[src/rtl/serial_adder_pkg.sv]
// Shared definitions for the bit-serial adder controller.
// Holds the FSM state encoding used by serial_adder_ctrl.
package serial_adder_pkg;

    localparam int ST_W = 2;

    typedef enum logic [ST_W-1:0] {
        ST_IDLE = 2'd0,
        ST_RUN  = 2'd1,
        ST_DONE = 2'd2
    } state_e;

endpackage

[src/rtl/full_adder.sv]
// One-bit full adder cell.
// Reused unchanged by the serial adder as its only arithmetic element.
module full_adder (
    input  logic a,
    input  logic b,
    input  logic c_in,
    output logic sum,
    output logic carry
);

    assign sum   = a ^ b ^ c_in;
    assign carry = (a & b) | (c_in & (a ^ b));

endmodule

[src/rtl/serial_adder_ctrl.sv]
// Bit-serial adder: one full_adder reused once per clock, LSB first.
// start/busy/done handshake; result held until the next add completes.
module serial_adder_ctrl
    import serial_adder_pkg::*;
#(
    parameter int WIDTH = 8,
    parameter int CNT_W = $clog2(WIDTH > 1 ? WIDTH : 2)
) (
    input  logic             clk,
    input  logic             rst,
    input  logic             start,
    input  logic [WIDTH-1:0] a,
    input  logic [WIDTH-1:0] b,
    input  logic             c_in,
    output logic             busy,
    output logic             done,
    output logic [WIDTH-1:0] sum,
    output logic             c_out
);

    state_e             state_q, state_d;
    logic [WIDTH-1:0]   a_sh_q, a_sh_d;
    logic [WIDTH-1:0]   b_sh_q, b_sh_d;
    logic               carry_q, carry_d;
    logic [CNT_W-1:0]   cnt_q, cnt_d;
    logic [WIDTH-1:0]   sum_q, sum_d;
    logic               cout_q, cout_d;
    logic               fa_s;
    logic               fa_co;
    logic [WIDTH-1:0]   s_next;
    logic               last;

    full_adder u_fa (a_sh_q[0], b_sh_q[0], carry_q, fa_s, fa_co);

    assign last = (cnt_q == CNT_W'(WIDTH - 1));

    // Partial-sum shifter; bit 0 would only ever be shifted out,
    // so only the upper WIDTH-1 bits are stored.
    if (WIDTH > 1) begin : g_sh
        logic [WIDTH-2:0] s_sh_q;

        assign s_next = {fa_s, s_sh_q};

        // Collect one sum bit per RUN cycle, entering at the MSB.
        always_ff @(posedge clk or posedge rst) begin
            if (rst) begin
                s_sh_q <= '0;
            end else if (state_q == ST_RUN) begin
                s_sh_q <= s_next[WIDTH-1:1];
            end
        end
    end else begin : g_nosh
        assign s_next = fa_s;
    end

    // Next-state: capture operands on start, shift while running,
    // publish the result on the final bit.
    always_comb begin
        state_d = state_q;
        a_sh_d  = a_sh_q;
        b_sh_d  = b_sh_q;
        carry_d = carry_q;
        cnt_d   = cnt_q;
        sum_d   = sum_q;
        cout_d  = cout_q;
        unique case (state_q)
            ST_IDLE, ST_DONE: begin
                if (start) begin
                    a_sh_d  = a;
                    b_sh_d  = b;
                    carry_d = c_in;
                    cnt_d   = '0;
                    state_d = ST_RUN;
                end else begin
                    state_d = ST_IDLE;
                end
            end
            ST_RUN: begin
                a_sh_d  = a_sh_q >> 1;
                b_sh_d  = b_sh_q >> 1;
                carry_d = fa_co;
                cnt_d   = cnt_q + CNT_W'(1);
                if (last) begin
                    sum_d   = s_next;
                    cout_d  = fa_co;
                    // Parked at zero so a 1-bit build never leaves 0.
                    cnt_d   = '0;
                    state_d = ST_DONE;
                end
            end
            default: state_d = ST_IDLE;
        endcase
    end

    // State, operand, carry, counter and result registers.
    always_ff @(posedge clk or posedge rst) begin
        if (rst) begin
            state_q <= ST_IDLE;
            a_sh_q  <= '0;
            b_sh_q  <= '0;
            carry_q <= 1'b0;
            cnt_q   <= '0;
            sum_q   <= '0;
            cout_q  <= 1'b0;
        end else begin
            state_q <= state_d;
            a_sh_q  <= a_sh_d;
            b_sh_q  <= b_sh_d;
            carry_q <= carry_d;
            cnt_q   <= cnt_d;
            sum_q   <= sum_d;
            cout_q  <= cout_d;
        end
    end

    assign busy  = (state_q == ST_RUN);
    assign done  = (state_q == ST_DONE);
    assign sum   = sum_q;
    assign c_out = cout_q;

endmodule
[config.mk]
export PLATFORM = asap7
export DESIGN_NAME = serial_adder_ctrl
export DESIGN_NICKNAME = d
export VERILOG_FILES = /design/src/rtl/serial_adder_pkg.sv /design/src/rtl/full_adder.sv /design/src/rtl/serial_adder_ctrl.sv
export SDC_FILE = /design/constraint.sdc
export NUM_CORES = 1
export LEC_CHECK = 0
export BUFFER_PORTS_ARGS = -buffer_cell BUFx2_ASAP7_75t_R
export CORE_MARGIN = 2.5
export CORE_UTILIZATION = 40
export CORNER = BC
export CTS_BUF_LIST = BUFx4_ASAP7_75t_R
export DETAILED_ROUTE_END_ITERATION = 10
export GPL_ROUTABILITY_DRIVEN = 0
export PLACE_DENSITY_LB_ADDON = 0.3
export SETUP_SLACK_MARGIN = 15.0
export SYNTH_ARGS = -nofsm -noshare
export SYNTH_HDL_FRONTEND = slang
export SYNTH_SLANG_ARGS = --single-unit
export TNS_END_PERCENT = 100
[constraint.sdc]
# times in ps, capacitances in fF
create_clock -name clk -period 165 [get_ports clk]
set_clock_uncertainty 15 [all_clocks]
set_input_delay 8.25 -clock clk [delete_from_list [all_inputs] [get_ports clk]]
set_output_delay 8.25 -clock clk [all_outputs]
set_load 2 [all_outputs]
[asap7_excerpts/config.mk]
# From asap7/config.mk (excerpt)
# A value set with ?= is a default, which the design's own settings replace.
export DONT_USE_CELLS          = *x1p*_ASAP7* *xp*_ASAP7*
export DONT_USE_CELLS          += SDF* ICG*
export MIN_ROUTING_LAYER       ?= M2
export MIN_CLK_ROUTING_LAYER   ?= M4
export MAX_ROUTING_LAYER       ?= M7
[asap7_excerpts/tech.lef]
# From asap7/lef/asap7_tech_1x_201209.lef (excerpt)
LAYER M1
  TYPE ROUTING ;
  DIRECTION VERTICAL ;
  PITCH 0.036 ;
  WIDTH 0.018 ;
END M1
LAYER M2
  TYPE ROUTING ;
  DIRECTION HORIZONTAL ;
  WIDTH 0.018 ;
  PITCH 0.045 0.036 ;
END M2
LAYER M3
  TYPE ROUTING ;
  DIRECTION VERTICAL ;
  PITCH 0.036 ;
  WIDTH 0.018 ;
END M3
LAYER M4
  TYPE ROUTING ;
  DIRECTION HORIZONTAL ;
  PITCH 0.048 ;
  WIDTH 0.024 ;
END M4
LAYER M5
  TYPE ROUTING ;
  DIRECTION VERTICAL ;
  PITCH 0.048 ;
  WIDTH 0.024 ;
END M5
LAYER M6
  TYPE ROUTING ;
  DIRECTION HORIZONTAL ;
  PITCH 0.064 ;
  WIDTH 0.032 ;
END M6
LAYER M7
  TYPE ROUTING ;
  DIRECTION VERTICAL ;
  PITCH 0.064 ;
  WIDTH 0.032 ;
  TYPE ROUTING ;
  DIRECTION VERTICAL ;
END M7
# From asap7/lef/asap7sc7p5t_28_R_1x_220121a.lef (excerpt)
SITE asap7sc7p5t
  CLASS CORE ;
  SIZE 0.054 BY 0.270 ;
END asap7sc7p5t
[asap7_excerpts/setRC.tcl]
# From asap7/setRC.tcl (excerpt)
# Resistance in kohm and capacitance in fF, per um of wire. Final timing uses extracted values instead.
set_layer_rc -layer M2 -resistance 4.62311E-02 -capacitance 1.84542E-01
set_layer_rc -layer M3 -resistance 3.63251E-02 -capacitance 1.53955E-01
set_layer_rc -layer M4 -resistance 2.03083E-02 -capacitance 1.89434E-01
set_layer_rc -layer M5 -resistance 1.93005E-02 -capacitance 1.71593E-01
set_layer_rc -layer M6 -resistance 1.18619E-02 -capacitance 1.76146E-01
set_layer_rc -layer M7 -resistance 1.25311E-02 -capacitance 1.47030E-01
set_wire_rc -signal -resistance 3.23151E-02 -capacitance 1.73323E-01
set_wire_rc -clock -resistance 5.13971E-02 -capacitance 1.44549E-01
[asap7_excerpts/cells.lib]
/* Excerpt of the cell library that the flow read, with its values unchanged. Cells: for some kinds
   of gate, the type with the most instances after synthesis (run 1). Some cells of the worst setup
   path after layout (run 1) are included. Some of that path's arcs have their delay table, with
   only the index points near the path's slews and loads. The other tables are samples, cut to their
   first index points. All files have the units and conditions of the first. Everything else is left
   out. */
/* asap7/lib/NLDM/asap7sc7p5t_INVBUF_RVT_FF_nldm_220122.lib.gz */
library (asap7sc7p5t_INVBUF_RVT_FF_nldm_211120) {
  delay_model : table_lookup;
  capacitive_load_unit (1,ff);
  leakage_power_unit : "1pW";
  time_unit : "1ps";
  voltage_unit : "1V";
  input_threshold_pct_fall : 50;
  input_threshold_pct_rise : 50;
  nom_temperature : 0;
  nom_voltage : 0.77;
  output_threshold_pct_fall : 50;
  output_threshold_pct_rise : 50;
  slew_lower_threshold_pct_fall : 10;
  slew_lower_threshold_pct_rise : 10;
  slew_upper_threshold_pct_fall : 90;
  slew_upper_threshold_pct_rise : 90;
  operating_conditions (PVT_0P77V_0C) {
    process : 1;
    temperature : 0;
    voltage : 0.77;
  }
  lu_table_template (delay_template_7x7_x1) {
    variable_1 : input_net_transition;
    variable_2 : total_output_net_capacitance;
  }
  cell (BUFx6f_ASAP7_75t_R) {
    area : 0.1458;
    pin (Y) {
      direction : output;
      function : "A";
      timing () {
        related_pin : "A";
        timing_sense : positive_unate;
        timing_type : combinational;
        cell_fall (delay_template_7x7_x1) {
          index_1 ("5, 10, 20");
          index_2 ("2.88, 5.76");
          values ( \
            "11.6621, 13.293", \
            "13.3651, 14.9841", \
            "16.4406, 18.0847" \
          );
        }
      }
    }
    pin (A) {
      direction : input;
      capacitance : 1.33316;
    }
  }
  cell (INVx1_ASAP7_75t_R) {
    area : 0.04374;
    leakage_power () {
      value : 32.6162;
    }
    pin (Y) {
      direction : output;
      function : "!A";
    }
    pin (A) {
      direction : input;
      capacitance : 0.683716;
    }
  }
  cell (INVx5_ASAP7_75t_R) {
    area : 0.10206;
    pin (Y) {
      direction : output;
      function : "!A";
      timing () {
        related_pin : "A";
        timing_sense : negative_unate;
        timing_type : combinational;
        cell_fall (delay_template_7x7_x1) {
          index_1 ("10, 20, 40");
          index_2 ("2.88, 5.76");
          values ( \
            "5.29277, 7.09776", \
            "6.59726, 9.01964", \
            "8.20061, 11.4463" \
          );
        }
      }
    }
    pin (A) {
      direction : input;
      capacitance : 3.22842;
    }
  }
}
/* asap7/lib/NLDM/asap7sc7p5t_SIMPLE_RVT_FF_nldm_211120.lib.gz */
library (asap7sc7p5t_SIMPLE_RVT_FF_nldm_250407) {
  lu_table_template (delay_template_7x7) {
    variable_1 : input_net_transition;
    variable_2 : total_output_net_capacitance;
  }
  cell (AND3x1_ASAP7_75t_R) {
    area : 0.08748;
    cell_leakage_power : 64.4823;
    leakage_power () {
      value : 64.4823;
    }
    pin (Y) {
      direction : output;
      function : "(A * B * C)";
    }
    pin (A) {
      direction : input;
      capacitance : 0.653322;
    }
    pin (B) {
      direction : input;
      capacitance : 0.612447;
    }
    pin (C) {
      direction : input;
      capacitance : 0.645417;
    }
  }
  cell (NAND2x2_ASAP7_75t_R) {
    area : 0.1458;
    pin (Y) {
      direction : output;
      function : "(!A) + (!B)";
      timing () {
        related_pin : "B";
        timing_sense : negative_unate;
        timing_type : combinational;
        cell_rise (delay_template_7x7) {
          index_1 ("5, 10");
          index_2 ("2.88, 5.76");
          values ( \
            "8.44249, 12.4331", \
            "10.0419, 14.0515" \
          );
        }
      }
    }
    pin (A) {
      direction : input;
      capacitance : 2.09909;
    }
    pin (B) {
      direction : input;
      capacitance : 2.22176;
    }
  }
}
/* asap7/lib/NLDM/asap7sc7p5t_SEQ_RVT_FF_nldm_220123.lib */
library (asap7sc7p5t_SEQ_RVT_FF_nldm_220123) {
  lu_table_template (delay_template_7x7) {
    variable_1 : input_net_transition;
    variable_2 : total_output_net_capacitance;
  }
  power_lut_template (passive_power_template_7x1) {
    variable_1 : input_transition_time;
  }
  cell (DFFASRHQNx1_ASAP7_75t_R) {
    area : 0.37908;
    leakage_power () {
      value : 190.671;
    }
    pin (QN) {
      direction : output;
      function : "IQN";
      timing () {
        related_pin : "CLK";
        timing_sense : non_unate;
        timing_type : rising_edge;
        cell_rise (delay_template_7x7) {
          index_1 ("10, 20, 40");
          index_2 ("1.44, 2.88");
          values ( \
            "42.001, 47.8334", \
            "44.7092, 50.5411", \
            "48.6359, 54.4694" \
          );
        }
      }
    }
    pin (CLK) {
      direction : input;
      capacitance : 0.503152;
      internal_power () {
        when : "(!D * !RESETN * !SETN * !QN)";
        rise_power (passive_power_template_7x1) {
          index_1 ("5, 10");
          values ( \
            "0.3345, 0.32966" \
          );
        }
      }
    }
    pin (D) {
      direction : input;
      capacitance : 0.623429;
    }
    pin (RESETN) {
      direction : input;
      capacitance : 0.802909;
    }
    pin (SETN) {
      direction : input;
      capacitance : 1.16446;
    }
    ff (IQN,IQNN) {
      clear : "!SETN";
      clocked_on : "CLK";
      next_state : "!D";
      preset : "!RESETN";
    }
  }
}
# Cells and area after synthesis (run 1), for the excerpt's cell types
synth_cells_by_type:
  columns: ["cell", "n", "total_area_um2"]
  rows:
  - ["DFFASRHQNx1", 38, 14.405]
  - ["INVx1", 33, 1.443]
  - ["AND3x1", 23, 2.012]
  - ["BUFx6f", 3, 0.437]
  - ["NAND2x2", 1, 0.146]
  - ["INVx5", 1, 0.102]
  - ["types not in the excerpt (21)", 68, 8.238]
  - ["total", 167, 26.783]

# Slew, load and delay along the final worst setup path (run 1)
# With extracted wires. A load is pins plus wire; the timer also models wire resistance, so a delay can differ from the table's value at that load.
layout_path_start:
  path_kind: "register to output"
  launch_clk_at_ps: 41.9
layout_arcs:
  columns: ["cell", "pins", "edge_in_out", "wire_delay_in_ps", "input_slew_ps", "load_fF", "arc_delay_ps", "out_arrival_ps"]
  rows:
  - ["DFFASRHQNx1", "CLK to QN", "rise to rise", 0.0, 17.5, 2.41, 47.9, 89.8]
  - ["BUFx3", "A to Y", "rise to rise", 0.1, 24.8, 3.41, 18.8, 108.7]
  - ["INVx4", "A to Y", "rise to fall", 0.3, 10.7, 3.67, 6.1, 115.1]
  - ["NAND2x2", "B to Y", "fall to rise", 0.7, 8.2, 4.17, 11.1, 126.9]
  - ["INVx5", "A to Y", "rise to fall", 0.4, 19.1, 5.01, 7.6, 134.9]
  - ["BUFx6f", "A to Y", "fall to fall", 1.6, 11.9, 2.25, 13.5, 150.0]
layout_path_end:
  t_arrival_ps: 150.3
  required_time_ps: 141.8
  path_slack_ps: -8.6

==> results.cfg, run 1 <==
[finish]
seq_area_um2 = 14.4
final_cells = 377
final_cell_mix = 84 x BUFx2, 38 x DFFASRHQNx1, 38 x TIEHIx1
antenna_cells = 0
syn2layout_area_growth_pct = 50.5
multiInputGateArea_um2 = 10.1
final_util = 0.636
nFillCells = 297
layout_commonest_cell = BUFx2
drive_gt1_frac = 0.448
nets = 339

[floorplanning]
num_rows = 29
initial_utilization = 0.422
die-area_um2 = 174
pin_count = 31
die_w_um = 13.2
dieHeight_um = 13.2
core_um2 = 63.4

[clock_network]
clockRootBuffer = BUFx4
htreeDepth = 2
cts_buffer_depth = 2
numCtsBuffers = 5
clock_latency_ps = 42
clk_pin_slew_ps = 17
clock-sinks = 38
cts_tree = done

[critical_path]
critPathLaunch = state_q[0]
reg2reg_depth = 6
path_class = flip-flop to output port
r2r-start = state_q[0]
crit_fanout = 6
r2r-end = cnt_q[1]
r2r_setup_slack_ps = -6
critPathCaptureType = output port
required_ps = 142
arrival_ps = 150
startpoint_type = flip-flop
crit_end = busy

[timing]
setup-violations-final = 29
fin_crit_sh = 1.05
finalWorstSetupSlack_ps = -8.56
rsz0062_at_grt = yes
max_clock_freq_mhz = 5760
post-route-min-period_ps = 174
tightestPinTransition_ps = 86.2
finalHoldViolCount = 0
maxSlewHeadroom = 0.731
drv_slew = 0

[routing]
via_per_inst = 5.92
drc_errors = 0
dr.pass1.iters = 4
wl_m3_um = 321
routedWlPerCell_um = 1.71
routed_wl_um = 643
final_antenna_net_count = 0
vias = 2233
dr.first_iter.drc_count = 101
wl_m2_um = 212
wl_m4_um = 68

[flow_run]
max-cap-violations = 0

[yosys]
syn_avg_cell_area_um2 = 0.160
synth-seq-cells = 38
syn-cell-area_um2 = 26.8
synth_cell_types = 27
synthCells = 167
yosysWarnings = 1
seq_area_frac_synth = 0.538

[placed_design]
pre_cts_slack_ps = 3.48
port_buffers = 30
dp_cells = 293
dp_hpwl_um = 360

[grt]
grt_pass1_vias = 2097
grt_usage = 0.0438
grt_pass1_wl_um = 997
overflow = 0
grt_max_degree = 39

[run_status]
status = complete, but fails checks
violations = setup timing

[power_and_ir_drop]
max-vdd-ir-drop_mv = 11.2
total_power_mw = 1.98
p_per_area_nw_per_um2 = 49100
p_leak_nw = 19.8

[min_path]
hold_path.class = input port to flip-flop
Yosys cell counts:
| library cell | count | area [um^2] |
|---|---|---|
| OA31x2 | 2 | 0.437 |
| NAND2x1 | 1 | 0.0875 |
| AO221x1 | 15 | 2.19 |
| BUFx6f | 3 | 0.437 |
| INVx5 | 1 | 0.102 |
| OR5x1 | 1 | 0.117 |
| DFFASRHQNx1 | 38 | 14.4 |
| FAx1 | 1 | 0.204 |
| NOR3x1 | 1 | 0.160 |
| INVx4 | 1 | 0.0875 |
| INVx1 | 33 | 1.44 |
| AND4x1 | 9 | 0.919 |
| OAI21x1 | 1 | 0.117 |
| AO32x1 | 2 | 0.233 |
| TIEHIx1 | 1 | 0.0437 |
| AOI21x1 | 16 | 1.87 |
| BUFx4f | 2 | 0.233 |
| AND2x2 | 1 | 0.0875 |
| BUFx3 | 1 | 0.0875 |
| BUFx2 | 7 | 0.510 |
| NAND2x2 | 1 | 0.146 |
| OA21x2 | 1 | 0.102 |
| AND3x1 | 23 | 2.01 |
| NOR2x1 | 1 | 0.0875 |
| AO31x2 | 2 | 0.467 |
| OA211x2 | 1 | 0.117 |
| AO21x1 | 1 | 0.0875 |
through the flow:
step / hold slack [ps] / instance area, um^2 / setup TNS [ps]
6_report: 2.04 / 40.3 / -93.9
5_1_grt: 2.06 / 40.3 / -166
4_1_cts: 1.57 / 39.2 / -8.62
3_5_place_dp: 12.0 / 32.4 / 0
3_3_place_gp: 11.7 / 32.4 / 0
2_1_floorplan: -0.197 / 28.5 / -10.7
cell type report:
class,count,share of cell area
Clock buffer,5,0.0127
Clock inverter,3,0.00470
Inverter,35,0.0420
Multi-Input combinational cell,83,0.251
Sequential cell,38,0.357
Tap cell,58,0.0420
Tie cell,38,0.0412
Timing Repair Buffer,117,0.250
per-layer routing:
layer	track usage	part of all wire	vias up
M1	-	-	843
M2	0.0855	0.33	1197
M3	0.0890	0.50	155
M4	0.0117	0.11	38
M5	0.0272	0.064	0
M6	0	0	0
M7	0	0	-
worst max-delay path: stages (launching register included):
cell and delay (ps):
DFFASRHQNx1 48, BUFx3 19, INVx4 6, NAND2x2 11
INVx5 8, BUFx6f 14
timing repair:
action	in CTS	in global routing
setup endpoints to repair	40	40
hold buffers	55	1
endpoints found under the hold margin	59	4
gates cloned	4	2
setup buffers	10	4
pin swaps	7	9
gates resized for setup	24	10
kinds of logic after synthesis:
kind of cell	synth area share
compound gates	0.210
buf+inv	0.108
flops	0.538
simple gates	0.135
other cells	0.00163
fa+ha+maj	0.00762
how the worst min path moves through the flow:
stage          startpoint        end  slack (ps)  cells after the start
2_1_floorplan        a[7]  a_sh_q[7]        -0.2                      1
3_3_place_gp         b[7]  b_sh_q[7]          12                      2
3_5_place_dp         b[7]  b_sh_q[7]          12                      2
4_1_cts              b[7]  b_sh_q[7]           2                      5
5_1_grt              a[7]  a_sh_q[7]           2                      5
6_report             a[7]  a_sh_q[7]           2                      5
where the power goes:
group | internal [mW] | leakage (nW) | switching [mW]
sequential | 0.586 | 4.47 | 0.115
combinational | 0.561 | 14.8 | 0.517
clock | 0.0799 | 0.495 | 0.121
total | 1.23 | 19.8 | 0.753
flip-flops by register name, summed over array words and instances, names as in the netlist:
name	flops
state_q	2
carry_q	1
g_sh.s_sh_q	7
c_out	1
sum	8
a_sh_q	8
b_sh_q	8
cnt_q	3
No activity file was read; power rests on OpenSTA's default activity.
==> run 2, diff against run 1 <==
- CAP_MARGIN: default -> 25
- CORE_MARGIN: 2.5 -> 0.75
- CORE_UTILIZATION: 40 -> 53
==> run 2 against run 1 <==
  * The flow finishes with violations (hold timing, setup timing)
  * Die area is 57% lower
  * Maximum frequency about the same
  * Total power down 4.9%
  * Wire length down 3.9%
  * Critical path type unchanged
  * Sequential power hardly changed
  * Worst hold slack got worse by 2.3 ps
  * Combinational power down 9.5%
  * Global-route usage grew 6.1 points
  * Clock power is 3% higher
  * Critical path depth is 1 lower
  * Via count is 0.81% higher
  * Core utilization up 14 points
==> results.cfg, run 2 (synthesis results as in run 1) <==
[run_status]
status = complete, but fails checks
violations = hold timing, setup timing

[floorplanning]
pin_count = 31
num_rows = 26
dieHeight_um = 8.61
die_w_um = 8.61
core_um2 = 49.7
initial_utilization = 0.539
die-area_um2 = 74.1

[critical_path]
cpMostUsedCell = BUFx6f
required_ps = 142
critPathLaunch = state_q[0]
cp_slowest_cell = DFFASRHQNx1
critPathCaptureType = output port
r2r-end = sum[5]
reg2reg_depth = 4
path_class = flip-flop to output port
arrival_ps = 150
r2r_setup_slack_ps = -7
path_cells = BUFx3, BUFx6f, AND2x4, BUFx6f
r2r-start = state_q[0]
cp_slowest_stage_delay_ps = 52
crit_fanout = 4
startpoint_type = flip-flop

[routing]
dr.first_iter.drc_count = 40
routed_wl_um = 618
dr.pass1.iters = 4
vias = 2251
routedWlPerCell_um = 1.71
final_antenna_net_count = 0
via_per_inst = 6.24
drc_errors = 0

[power_and_ir_drop]
p_per_area_nw_per_um2 = 49000
clkPwrFrac = 0.110
total_power_mw = 1.88
comb_power_share = 0.519
switchingPower_mw = 0.729
max-vdd-ir-drop_mv = 9.95
p_leak_nw = 17.9
p_seq_frac = 0.371
swShare = 0.387
internal_power_mw = 1.16

[timing]
drv_slew = 0
setup-violations-final = 29
maxSlewHeadroom = 0.728
hold_ws_ps = -0.211
rsz0062_at_grt = yes
finalHoldViolCount = 1
tightestPinTransition_ps = 87.0
max_clock_freq_mhz = 5760
fin_tns_setup_ps = -72.4
post-route-min-period_ps = 174
finalWorstSetupSlack_ps = -8.71
fin_crit_sh = 1.05

[clock_network]
clock-sinks = 38
htreeDepth = 2
clk_pin_slew_ps = 17
clockRootBuffer = BUFx4
clock_latency_ps = 42
cts_buffer_depth = 2
numCtsBuffers = 5
cts_tree = done

[min_path]
hold_path.class = input port to async pin

[grt]
overflow = 0
grt_pass1_wl_um = 980
grt_max_degree = 39
grt_pass1_vias = 2170
grt_usage = 0.105

[finish]
drive_gt1_frac = 0.424
antenna_cells = 0
layout_commonest_cell = BUFx2
final_area_um2 = 38.4
final_cell_mix = 83 x BUFx2, 38 x DFFASRHQNx1, 38 x TIEHIx1
syn2layout_area_growth_pct = 43.5
nets = 329

[flow_run]
max-cap-violations = 0

[placed_design]
port_buffers = 30
dp_hpwl_um = 309
place_area_um2 = 32.1
run 2: cell types whose count changed in the layout (fill, tap and decap cells not counted):
cell / change
BUFx6f: -8
BUFx4f: +2
AND3x1: +1
AND3x4: -1
BUFx12f: -1
BUFx2: -1
BUFx3: -1
BUFx4: +1
INVx2: +1
INVx3: -1
INVx4: -1
NOR3x1: +1
NOR3x2: -1
OA21x2: -1
run 2: timing repair:
action / CTS / global route
hold buffers: 54 / 0
cloned: 4 / 1
endpoints found under the hold margin: 59 / 0
setup buffers: 6 / 2
pin swaps: 7 / 2
gates resized for setup: 17 / 0
setup endpoints to repair: 40 / 40
run 2: area by class of cell:
cell class | count | area [um^2]
clock buffers | 6 | 0.612
well taps | 52 | 1.52
inverters | 35 | 1.66
fillers | 234 | 11.2
repair buffers | 108 | 8.70
clock inverters | 2 | 0.117
flip-flops and latches | 38 | 14.4
tie cells | 38 | 1.66
multi-input cells | 82 | 9.75
run 2: worst max-delay path by stage:
| stage | endpoint | slack [ps] |
|---|---|---|
| final | done | -9 |
| after global routing | busy | -14 |
| after CTS | done | -6 |
| after detailed placement | cnt_q[2] | 4 |
| after global placement | cnt_q[2] | 6 |
| after floorplan | c_out | -1 |
run 2: through the flow:
step,util,instances,worst slack (ps),hold slack (ps)
after floorplan,-,204,-1.19,-0.197
after global routing,0.774,361,-13.7,0.172
after CTS,0.768,358,-6.19,0.172
after detailed placement,0.647,286,3.90,11.8
final,0.774,361,-8.71,-0.211
after global placement,0.647,286,6.22,11.7
run 2: worst max-delay path: cells and delay by family, from the launching register on:
family | cells | cell delay [ps]
DFF | 1 | 52
and+or+nand+nor | 1 | 13
buffers and inverters | 3 | 44
run 2: routing by layer:
metal | routed length (um) | global-route usage | part of all wire
M5 | 16 | 0.0294 | 0.026
M7 | 0 | 0 | 0
M2 | 187 | 0.212 | 0.30
M4 | 68 | 0.0258 | 0.11
M6 | 0 | 0 | 0
M3 | 346 | 0.240 | 0.56
run 2: power by group through the flow:
stage | logic, mW | registers, mW | clock network (mW)
global route | 1.02 | 0.709 | 0.219
global placement | 0.802 | 0.703 | 0
floorplan | 0.696 | 0.699 | 0
CTS | 0.938 | 0.696 | 0.206
finish | 0.977 | 0.700 | 0.207
detailed placement | 0.812 | 0.705 | 0
